--- config.mk ---
export PLATFORM = asap7
export DESIGN_NAME = seq_shift_add_multiplier
export DESIGN_NICKNAME = d
export VERILOG_FILES = /design/src/rtl/seq_shift_add_multiplier.sv
export SDC_FILE = /design/constraint.sdc
export NUM_CORES = 1
export LEC_CHECK = 0
export BUFFER_PORTS_ARGS = -buffer_cell BUFx2_ASAP7_75t_R
export CORE_MARGIN = 1
export CORE_UTILIZATION = 57
export CORNER = WC
export CTS_CLUSTER_SIZE = 12
export DETAILED_ROUTE_END_ITERATION = 10
export GPL_TIMING_DRIVEN = 1
export PLACE_DENSITY = 0.77
export SLEW_MARGIN = 20
export SYNTH_ARGS = -nofsm -noshare
export SYNTH_HDL_FRONTEND = slang
export SYNTH_SLANG_ARGS = --single-unit
--- constraint.sdc ---
# times in ps, capacitances in fF
create_clock -name clk -period 2930 [get_ports clk]
set_input_delay 879 -clock clk [delete_from_list [all_inputs] [get_ports clk]]
set_output_delay 879 -clock clk [all_outputs]
set_load 10 [all_outputs]
--- src/rtl/seq_shift_add_multiplier.sv ---
// Sequential unsigned shift-add multiplier, one partial product per cycle.
// Optional macro EARLY_TERM_EN: stop RUN once the remaining multiplier is zero.
module seq_shift_add_multiplier #(
  parameter int WIDTH = 32
) (
  input  logic                 clk,
  input  logic                 reset,
  input  logic                 start,
  input  logic [WIDTH-1:0]     A,
  input  logic [WIDTH-1:0]     B,
  output logic                 busy,
  output logic                 done,
  output logic [2*WIDTH-1:0]   OUT
);

  localparam int PW = 2 * WIDTH;
  localparam int CW = $clog2(WIDTH);
  localparam logic [CW-1:0] CNT_LAST = CW'(WIDTH - 1);

  typedef enum logic [1:0] {
    S_IDLE,
    S_RUN,
    S_DONE
  } state_t;

  state_t          r_state;
  state_t          w_state_n;

  logic [PW-1:0]    r_mcand;
  logic [WIDTH-1:0] r_mplier;
  logic [PW-1:0]    r_acc;
  logic [CW-1:0]    r_cnt;
  logic [PW-1:0]    r_out;

  logic [PW-1:0]    w_pp;
  logic [PW-1:0]    w_acc_n;
  logic             w_last;
  logic             w_load;
  logic             w_step;
  logic             w_finish;

  // Single time-shared partial-product row; adder carry-out is dropped.
  assign w_pp    = r_mcand & {PW{r_mplier[0]}};
  assign w_acc_n = r_acc + w_pp;

`ifdef EARLY_TERM_EN
  assign w_last = (r_cnt == CNT_LAST) ||
                  (r_mplier[WIDTH-1:1] == '0);
`else
  assign w_last = (r_cnt == CNT_LAST);
`endif

  // State register.
  always_ff @(posedge clk) begin
    if (reset) begin
      r_state <= S_IDLE;
    end else begin
      r_state <= w_state_n;
    end
  end

  // Next-state and datapath control strobes.
  always_comb begin
    w_state_n = r_state;
    w_load    = 1'b0;
    w_step    = 1'b0;
    w_finish  = 1'b0;
    unique case (r_state)
      S_IDLE: begin
        if (start) begin
          w_load    = 1'b1;
          w_state_n = S_RUN;
        end
      end
      S_RUN: begin
        w_step = 1'b1;
        if (w_last) begin
          w_finish  = 1'b1;
          w_state_n = S_DONE;
        end
      end
      S_DONE: begin
        if (start) begin
          w_load    = 1'b1;
          w_state_n = S_RUN;
        end else begin
          w_state_n = S_IDLE;
        end
      end
      default: begin
        w_state_n = S_IDLE;
      end
    endcase
  end

  // Operand capture on accept, then one shift-add step per RUN cycle.
  always_ff @(posedge clk) begin
    if (reset) begin
      r_mcand  <= '0;
      r_mplier <= '0;
      r_acc    <= '0;
      r_cnt    <= '0;
    end else if (w_load) begin
      r_mcand  <= {{WIDTH{1'b0}}, A};
      r_mplier <= B;
      r_acc    <= '0;
      r_cnt    <= '0;
    end else if (w_step) begin
      r_acc    <= w_acc_n;
      r_mcand  <= r_mcand << 1;
      r_mplier <= r_mplier >> 1;
      r_cnt    <= r_cnt + 1'b1;
    end
  end

  // Product register: written only on the finishing step.
  always_ff @(posedge clk) begin
    if (reset) begin
      r_out <= '0;
    end else if (w_finish) begin
      r_out <= w_acc_n;
    end
  end

  assign busy = (r_state == S_RUN);
  assign done = (r_state == S_DONE);
  assign OUT  = r_out;

endmodule

======== Word level (Yosys, flattened, before mapping) ========
Cells that the tools add are included.
storage, ports and cells
  bits in registers ....................... 231
  output and inout bits ................... 66
  word-level logic and storage cells ...... 33
operators by class
  $add $sub $neg .......................... 2
  equality and inequality tests ........... 5
  muxes and demuxes ....................... 13
  bitwise operators ....................... 1
  reductions and logical operators ........ 5
operators by type and width
  cell                                                                   number
  32-bit 2-to-1 mux                                                      4
  64-bit adder                                                           1
  64-bit bitwise AND                                                     1
  1-bit 2-to-1 mux                                                       6
  2-bit case mux with 3 select lines                                     1
  5-bit by 1-bit adder with 5-bit output, second input constant          1
  5-bit equality test, second input constant                             1
  2-bit 2-to-1 mux                                                       2
  2-bit OR reduction                                                     2
  2-bit by 1-bit equality test with 1-bit output, second input constant  1
  2-bit equality test, second input constant                             1
  2-bit logical NOT                                                      1
  2-bit by 1-bit != test with 1-bit output, second input constant        1
  2-bit != test, second input constant                                   1
  2-bit AND reduction                                                    1
  2-bit nonzero test                                                     1

======== Longest topological paths before layout ========
Gate-level depths: netlist of the first run.
  depth in word-level cells ............... 4
  gate-level depth with buffers ........... 20
  gate-level depth less buffers ........... 12

======== Least setup slack after synthesis of the first run ========
OpenSTA, ideal clock, no wires.
  kind .................................... register to output
  start point ............................. register r_state[0]
  end point ............................... output port busy
  data arrival time ....................... 401.9 ps
  data required time ...................... 2,051.0 ps
  path slack .............................. 1,649.1 ps
  stages on the path, launching flop included .. 7
  cells stage by stage .................... DFFHQNx1 > BUFx2 > INVx1 > NAND2x1 > INVx1 > BUFx2 > BUFx2
between the ends
  word-level cells in the longest chain between the ends .. 1
ends and longest elaborated chain
  element                                         line  source
  start, declared                                 26    state_t r_state;
  start signal, assigned                          58    r_state <= w_state_n;
  2-bit by 1-bit equality test with 1-bit output  125   assign busy = (r_state == S_RUN);
  end, declared                                   11    output logic busy,
Every way passes these cells.

======== Worst setup path in the final report of the first run ========
Same ends and word-level chain as after synthesis.

==> results of run 1 <==
==> worst max-delay path by stage <==
stage,slack [ps],cells past startpoint,endpoint,startpoint
after floorplan,1649,6,busy,r_state[0]
after global placement,1435,7,r_acc[60],reset
after detailed placement,1428,7,r_acc[60],reset
after CTS,1473,4,busy,r_state[0]
after global routing,1443,4,busy,r_state[0]
final,1466,4,busy,r_state[0]
==> report_power, final <==
part           internal, mW  switching [mW]  total (mW)
Combinational        0.0149          0.0164      0.0345
Clock                0.0426          0.0302      0.0729
Sequential           0.0786         0.00698      0.0862
==> cell type report <==
type / instances / area [µm²]
Fill cell: 2650 / 211
Multi-Input combinational cell: 1717 / 189
Sequential cell: 231 / 67.4
Timing Repair Buffer: 161 / 13.0
Inverter: 248 / 11.0
Clock buffer: 32 / 7.60
Tap cell: 166 / 4.84
Clock inverter: 2 / 0.787
==> through the flow <==
step	power [mW]	utilization	cell area, µm²	cells
floorplan	0.121	-	290	2498
global placement	0.122	0.563	284	2517
detailed placement	0.122	0.563	284	2519
CTS	0.194	0.580	292	2553
global route	0.198	0.582	294	2557
finish	0.194	0.582	294	2557
==> cell families (layout without fill, tap and decap cells) <==
logic type / after synthesis / after routing / synth area share
AO/OA/AOI/OAI: 688 / 688 / 0.283
XOR/XNOR: 166 / 166 / 0.0920
adder cells (fa/ha/maj): 42 / 42 / 0.0192
buffers and inverters: 550 / 443 / 0.117
flip-flops: 231 / 231 / 0.232
AND/OR/NAND/NOR: 821 / 821 / 0.257
==> per-layer routing <==
metal	wire [µm]	up-vias	track usage
M7	0	-	0
M6	1	0	0
M5	149	2	0.0203
M4	833	133	0.0273
M3	3260	1511	0.264
M2	2460	12200	0.313
M1	-	8335	-
==> worst max-delay path, stage by stage (launching register included) <==
cell and delay, ps:
DFFHQNx2 136, INVx2 78, NAND2x1 45, INVx4 73, BUFx2 90
==> sequential cells by signal, summed over array words and instances, names as in the netlist <==
name      cells
OUT          64
r_acc        64
r_mcand      64
r_mplier     32
r_cnt         5
r_state       2
==> cell usage in the layout, fill, tap and decap left out, types with 5 or more instances in the layout <==
cell type / netlist / final
OA21x2: 77 / 77
OAI21x1: 42 / 42
AO221x1: 66 / 66
OA22x2: 7 / 7
NOR2x1: 111 / 111
AND3x1: 100 / 100
OA31x2: 7 / 7
OA211x2: 134 / 134
XNOR2x1: 6 / 6
NAND2x1: 136 / 136
AND4x1: 21 / 21
AO33x2: 5 / 5
INVx1: 247 / 243
OR2x2: 78 / 78
AO22x1: 24 / 24
AO211x2: 12 / 12
NOR3x1: 12 / 12
AO21x1: 161 / 161
AO31x2: 6 / 6
XOR2x2: 22 / 22
AO32x1: 13 / 13
BUFx2: 262 / 156
AOI22x1: 10 / 10
OR3x1: 145 / 145
OA222x2: 6 / 6
XNOR2x2: 138 / 138
AOI211x1: 9 / 9
AND2x2: 140 / 140
AOI221x1: 8 / 8
OR4x1: 53 / 53
DFFHQNx1: 231 / 228
OR5x1: 19 / 19
BUFx16f: 0 / 22
MAJx2: 41 / 41
BUFx5: 0 / 5
AOI21x1: 96 / 96
==> reports/metrics.csv, run 1 <==
metric;value;unit
synth unique cells;43;
ratio of cells with drive above 1 in the final layout;0.368;
worst path required time;2051;ps
row count;83;
post-cts gate resize count;0;
clock-pin slew on the worst setup and hold paths;19;ps
Slew @ Worst Pin;243;ps
Rel. slew slack;0.240;
first-pass GRT wire length;10300;µm
top_reg_cell synth;DFFHQNx1;
fin crit share;0.500;
Worst Slack Setup Final;1466;ps
gpl congestion;0.598;
synthesized flop and latch total;231;
final antenna-violating net count;0;
Synth area leader;DFFHQNx1;
hold-critical path depth;1;
CTS tree;done;
hold_buf cts;0;
DR pass1 iterations;6;
post-synthesis sequential area ratio;0.232;
Pwr Density;659;mW/mm²
initial core utilization;0.575;
largest net degree at the start of global routing;78;
die area;604;µm²
Final Hold Fails;0;
Clock Tree Buf Depth;3;
Place WS;1428;ps
Top Ports;133;
core footprint;505;µm²
Final nets;2450;
HP Class;flip-flop to flip-flop;
DR vias;22100;
synthesized instance count;2498;
Die Y;24.6;µm
Synth Net Count;2566;
CP Launch Type;flip-flop;
Routed WL;6710;µm
Cell Area, Synth;290;µm²
Wirelength per Cell;2.62;µm
root buffer cell;BUFx8;
worst vdd ir;0.000338;V
clock latency on the worst-skew pair;140;ps
crit path DAT;585;ps
Worst Hold Launch;r_mplier[9];
Clock Sinks;231;
Setup Crit Path Kind;flip-flop to primary output;
Residual DRC;0;
CP endpoint kind;primary output;
number of global-route vias before repair;19400;
Num CTS Buffers;23;
CTS H-tree depth;1;
r2r worst-path depth;12;
max-slew violation count;0;
Max-cap violations;0;
RSZ-0062 raised after global routing;false;
HPWL after detailed placement;4870;µm
top cells by area, synth;DFFHQNx1, XNOR2x2, BUFx2;
syn avg cell area;0.116;µm²
synth cell count leaders;BUFx2, INVx1, DFFHQNx1;
overall routing resource usage;0.129;
most frequent cell after synthesis;BUFx2;
final setup fails;0;
ant diodes;0;
hold endpoint;r_mplier[9];
chip width;24.6;µm
reg2reg start;r_mplier[0];
final hold slack;77.4;ps
reg2reg end;OUT[63];
top-area cell type share of the netlist area;0.232;
setup TNS;0;ps
quantity of I/O buffers inserted on ports;132;
CP Max Fanout;44;
via/cell ratio;8.66;
Pleak;3990;nW
post-CTS setup buffer count;0;
clock skew;18.7;ps
GRT overflow;0;
Post-synth ARST share;0;
Area Overhead vs Synth;1.14;%
fin crit period;1464;ps
fmax;683;MHz
Reg2Reg Setup Slack;1933;ps
synth warn;1;
status;finished, final reports clean;
Iter 0 DRT Violations;624;
(Power assumes the default switching activity.)
==> inputs of run 2 (changes only) <==
clock period = 1450 ps   (was 2930 ps; I/O delays follow)
==> reports/metrics.csv, run 2 (same netlist as run 1, synthesis figures left out) <==
metric;value;unit;change
status;finished, final reports clean;;
DR pass1 iterations;4;;-2
Final nets;2448;;-0.082%
final setup fails;0;;unchanged
Top Ports;133;;unchanged
Iter 0 DRT Violations;664;;+6.4%
CP Max Fanout;31;;-30%
number of global-route vias before repair;19500;;+0.61%
CP most frequent cell;BUFx2;;
fmax;927;MHz;
hold_buf cts;0;;unchanged
final antenna-violating net count;0;;unchanged
ratio of cells with drive above 1 in the final layout;0.367;;about the same
HPWL after detailed placement;4990;µm;+2.4%
quantity of I/O buffers inserted on ports;132;;unchanged
Crit path max-delay family;buffers and inverters;;
CP endpoint kind;primary output;;
worst path required time;1015;ps;-1036 ps
max-slew violation count;0;;unchanged
gpl congestion;0.610;;+2.0%
CTS tree;done;;
Clock Tree Buf Depth;3;;unchanged
max incr delay on CP;168;ps;+31 ps
Wirelength per Cell;2.65;µm;+0.95%
clock skew;16.6;ps;-2.06 ps
GRT overflow;0;;unchanged
Pleak;3980;nW;-0.22%
largest net degree at the start of global routing;78;;unchanged
chip width;24.6;µm;unchanged
Reg2Reg Setup Slack;477;ps;-1456 ps
Num CTS Buffers;23;;unchanged
Residual DRC;0;;unchanged
clock latency on the worst-skew pair;139;ps;about the same
root buffer cell;BUFx8;;
worst vdd ir;0.000691;V;+100%
fin crit share;0.744;;
Routed WL;6770;µm;+0.91%
overall routing resource usage;0.130;;+0.000533
Area Overhead vs Synth;1.02;%;
placed insts;2519;;unchanged
Final Hold Fails;0;;unchanged
via/cell ratio;8.65;;about the same
DR vias;22100;;-0.13%
CP Launch Type;flip-flop;;
row count;83;;unchanged
Setup Crit Path Kind;flip-flop to primary output;;
post-cts gate resize count;0;;unchanged
core footprint;505;µm²;unchanged
setup TNS;0;ps;unchanged
commonest cells after routing, fill and taps aside;INVx1, DFFHQNx1, AO21x1;;
HP Class;flip-flop to flip-flop;;
Clock Sinks;231;;unchanged
initial core utilization;0.575;;unchanged
cell at the slowest stage of the critical path;DFFHQNx2;;
post-CTS setup buffer count;0;;unchanged
fin crit period;1078;ps;
Post-Layout Cell Count;2556;;-0.039%
CP Cell Sequence;BUFx2 -> INVx2 -> AND2x2 -> BUFx2;;
clock-pin slew on the worst setup and hold paths;19;ps;about the same
Die Y;24.6;µm;unchanged
commonest non-fill, non-tap cell in the layout;INVx1;;
crit path DAT;643;ps;+59 ps
Rel. slew slack;0.168;;-0.0719
M4 wire len;820;µm;-1.6%
M3 wire length;3280;µm;+0.55%
routed length on M2;2490;µm;+1.3%
Pwr Density;1320;mW/mm²;+100%
first-pass GRT wire length;10300;µm;about the same
WP buf/inv;3;;unchanged
CTS H-tree depth;1;;unchanged
ant diodes;0;;unchanged
RSZ-0062 raised after global routing;false;;
Slew @ Worst Pin;266;ps;+23.0 ps
die area;604;µm²;unchanged
Max-cap violations;0;;unchanged
-- run 2: cell types whose count changed in the layout (fill, tap and decap cells not counted), sizes merged --
cell / before / now
BUF: 193 / 192
-- run 2: metal layers --
layer,global-route usage,vias up
M2,0.311,12100
M1,-,8332
M4,0.0294,181
M6,0,0
M7,0,-
M5,0.0222,2
M3,0.265,1513
-- run 2: where the power goes --
part	leakage, nW	internal [mW]	total (mW)	switching, mW
combinational	3200	0.0299	0.0661	0.0330
sequential	607	0.159	0.174	0.0140
clock	169	0.0867	0.148	0.0608
-- run 2: worst paths after layout --
check | startpoint | end | cells past startpoint
worst min register to register | r_mplier[23] | r_mplier[23] | 1
worst max-delay path | r_state[1] | done | 4
worst max register to register | r_mplier[0] | OUT[61] | 12
worst min-delay path | r_mplier[23] | r_mplier[23] | 1
-- run 2: cell type report --
cell class / instances / area [µm²]
clock buffers: 33 / 7.67
clock inverters: 2 / 0.787
fillers: 2624 / 211
inverters: 248 / 11.0
multi-input cells: 1717 / 189
flip-flops and latches: 231 / 67.4
well taps: 166 / 4.84
repair buffers: 159 / 12.6
-- run 2: through the flow --
stage	total power, mW	hold slack (ps)	cell area (µm²)	util	worst slack, ps
after floorplan	0.240	74.5	290	-	416
after global placement	0.242	76.1	284	0.563	483
after detailed placement	0.243	77.7	284	0.563	476
after CTS	0.387	77.8	293	0.580	378
after global routing	0.396	80.4	293	0.581	355
final	0.387	77.5	293	0.581	372
==> inputs of run 3 (changes only) <==
CORE_UTILIZATION = 56   (was 57)
PLACE_DENSITY = 0.79   (was 0.77)
clock period = 880 ps   (was 1450 ps; I/O delays follow)
==> reports/metrics.csv, run 3 (same netlist as run 1, synthesis figures left out) <==
metric;value;unit;change
Int Power;455;µW;+65%
CP Capture Point;r_acc[59];;
Crit. Startpoint;r_mplier[0];;
total power draw;638;µW;+65%
post-cts gate resize count;0;;unchanged
Final nets;2458;;+0.41%
commonest non-fill, non-tap cell in the layout;INVx1;;
hold_buf cts;0;;unchanged
clock latency on the worst-skew pair;139;ps;about the same
Clock Tree Buf Depth;3;;unchanged
chip width;24.8;µm;+0.82%
Num CTS Buffers;23;;unchanged
Cell Area, Placed;285;µm²;+0.41%
max-slew violation count;0;;unchanged
number of global-route vias before repair;19800;;+1.3%
Die Y;24.8;µm;+0.82%
initial core utilization;0.563;;-0.0123
r2r worst-path depth;11;;-1
sequential power share;0.446;;-0.002
ant diodes;0;;unchanged
Rel. slew slack;0.245;;+0.0771
clock skew;17.1;ps;+0.458 ps
Final Hold Fails;0;;unchanged
Routed WL;6960;µm;+2.8%
CTS tree;done;;
Top Ports;133;;unchanged
Wirelength per Cell;2.71;µm;+2.3%
setup TNS;0;ps;unchanged
quantity of I/O buffers inserted on ports;132;;unchanged
root buffer cell;BUFx8;;
ratio of cells with drive above 1 in the final layout;0.370;;+0.00305
reg2reg end;r_acc[59];;
worst vdd ir;0.00126;V;+82%
overall routing resource usage;0.132;;+0.00225
Reg2Reg Setup Slack;67;ps;-410 ps
crit path DAT;931;ps;+288 ps
via/cell ratio;8.74;;+1.1%
status;finished, final reports clean;;
post-CTS setup buffer count;0;;unchanged
fin crit period;813;ps;
DR vias;22500;;+1.5%
Clock Sinks;231;;unchanged
Pleak;3990;nW;+0.27%
CTS H-tree depth;1;;unchanged
fin crit share;0.924;;
GRT overflow;0;;unchanged
Clk pwr share;0.381;;about the same
gpl congestion;0.666;;+9.2%
final hold slack;77.2;ps;-0.330 ps
largest net degree at the start of global routing;82;;+5.1%
fmax;1230;MHz;
worst path required time;998;ps;-17 ps
CP endpoint kind;flip-flop;;
HPWL after detailed placement;5070;µm;+1.6%
Max-cap violations;0;;unchanged
row count;84;;+1.2%
Slew @ Worst Pin;242;ps;-24.7 ps
switching share of power;0.280;;+0.00182
commonest cells after routing, fill and taps aside;INVx1, DFFHQNx1, AO21x1;;
Pwr Density;2170;mW/mm²;+64%
CP Launch Type;flip-flop;;
die area;614;µm²;+1.6%
Setup Crit Path Kind;flip-flop to flip-flop;;
CP Max Fanout;42;;+35%
combinational group share of total power;0.174;;+0.003
RSZ-0062 raised after global routing;false;;
core footprint;516;µm²;+2.2%
Design Area, Final;294;µm²;+0.30%
# fillers;2621;;-0.11%
Iter 0 DRT Violations;663;;-0.15%
DR pass1 iterations;5;;+1
sw power;179;µW;+66%
clock-pin slew on the worst setup and hold paths;18;ps;about the same
Residual DRC;0;;unchanged
reg2reg start;r_mplier[0];;
Area Overhead vs Synth;1.33;%;
final antenna-violating net count;0;;unchanged
first-pass GRT wire length;10500;µm;+2.4%
Worst Hold Launch;r_mplier[14];;
final setup fails;0;;unchanged
HP Class;flip-flop to flip-flop;;
## run 3: worst max-delay path, cell delays in order (launching register included)
cell,delay [ps]
DFFHQNx3,133
BUFx5,85
OR2x2,58
OR4x1,60
AO32x1,59
OA211x2,64
OA21x2,44
OA211x2,64
OA221x2,77
OA211x2,58
XNOR2x1,35
OA211x2,49
## run 3: how the worst min path moves through the flow
stage                         to  slack, ps  depth (start not counted)
floorplan           r_mplier[22]         74                          1
global route        r_mplier[23]         81                          1
detailed placement  r_mplier[22]         77                          1
CTS                 r_mplier[22]         77                          1
global placement    r_mplier[23]         76                          1
finish              r_mplier[14]         77                          1
## run 3: power by group through the flow
stage	combinational [mW]	clock (mW)	sequential [mW]
4_1_cts	0.109	0.244	0.284
6_report	0.111	0.243	0.284
3_3_place_gp	0.108	0	0.290
5_1_grt	0.115	0.253	0.285
3_5_place_dp	0.109	0	0.291
2_1_floorplan	0.121	0	0.275
## run 3: layout make-up
| cell class | count | area, µm² | area share |
|---|---|---|---|
| Sequential cell | 231 | 67.4 | 0.229 |
| Clock buffer | 33 | 7.67 | 0.0261 |
| Tap cell | 168 | 4.90 | 0.0167 |
| Inverter | 248 | 11.0 | 0.0373 |
| Timing Repair Buffer | 169 | 13.4 | 0.0454 |
| Multi-Input combinational cell | 1717 | 189 | 0.643 |
| Clock inverter | 2 | 0.787 | 0.00268 |
## run 3: metal layers
layer / part of all wire / vias to the layer above / track usage / wire [µm]
M1: - / 8353 / - / -
M2: 0.35 / 12100 / 0.318 / 2450
M3: 0.48 / 1845 / 0.267 / 3350
M4: 0.14 / 177 / 0.0303 / 959
M5: 0.027 / 2 / 0.0232 / 188
M6: 0 / 0 / 0 / 0
M7: 0 / - / 0 / 0
## run 3: stage by stage
stage,setup slack [ps],utilization,cells
global route,56.8,0.571,2568
global placement,96.4,0.553,2531
CTS,73.3,0.570,2566
floorplan,-18.2,-,2498
finish,67.0,0.571,2568
detailed placement,90.8,0.553,2531
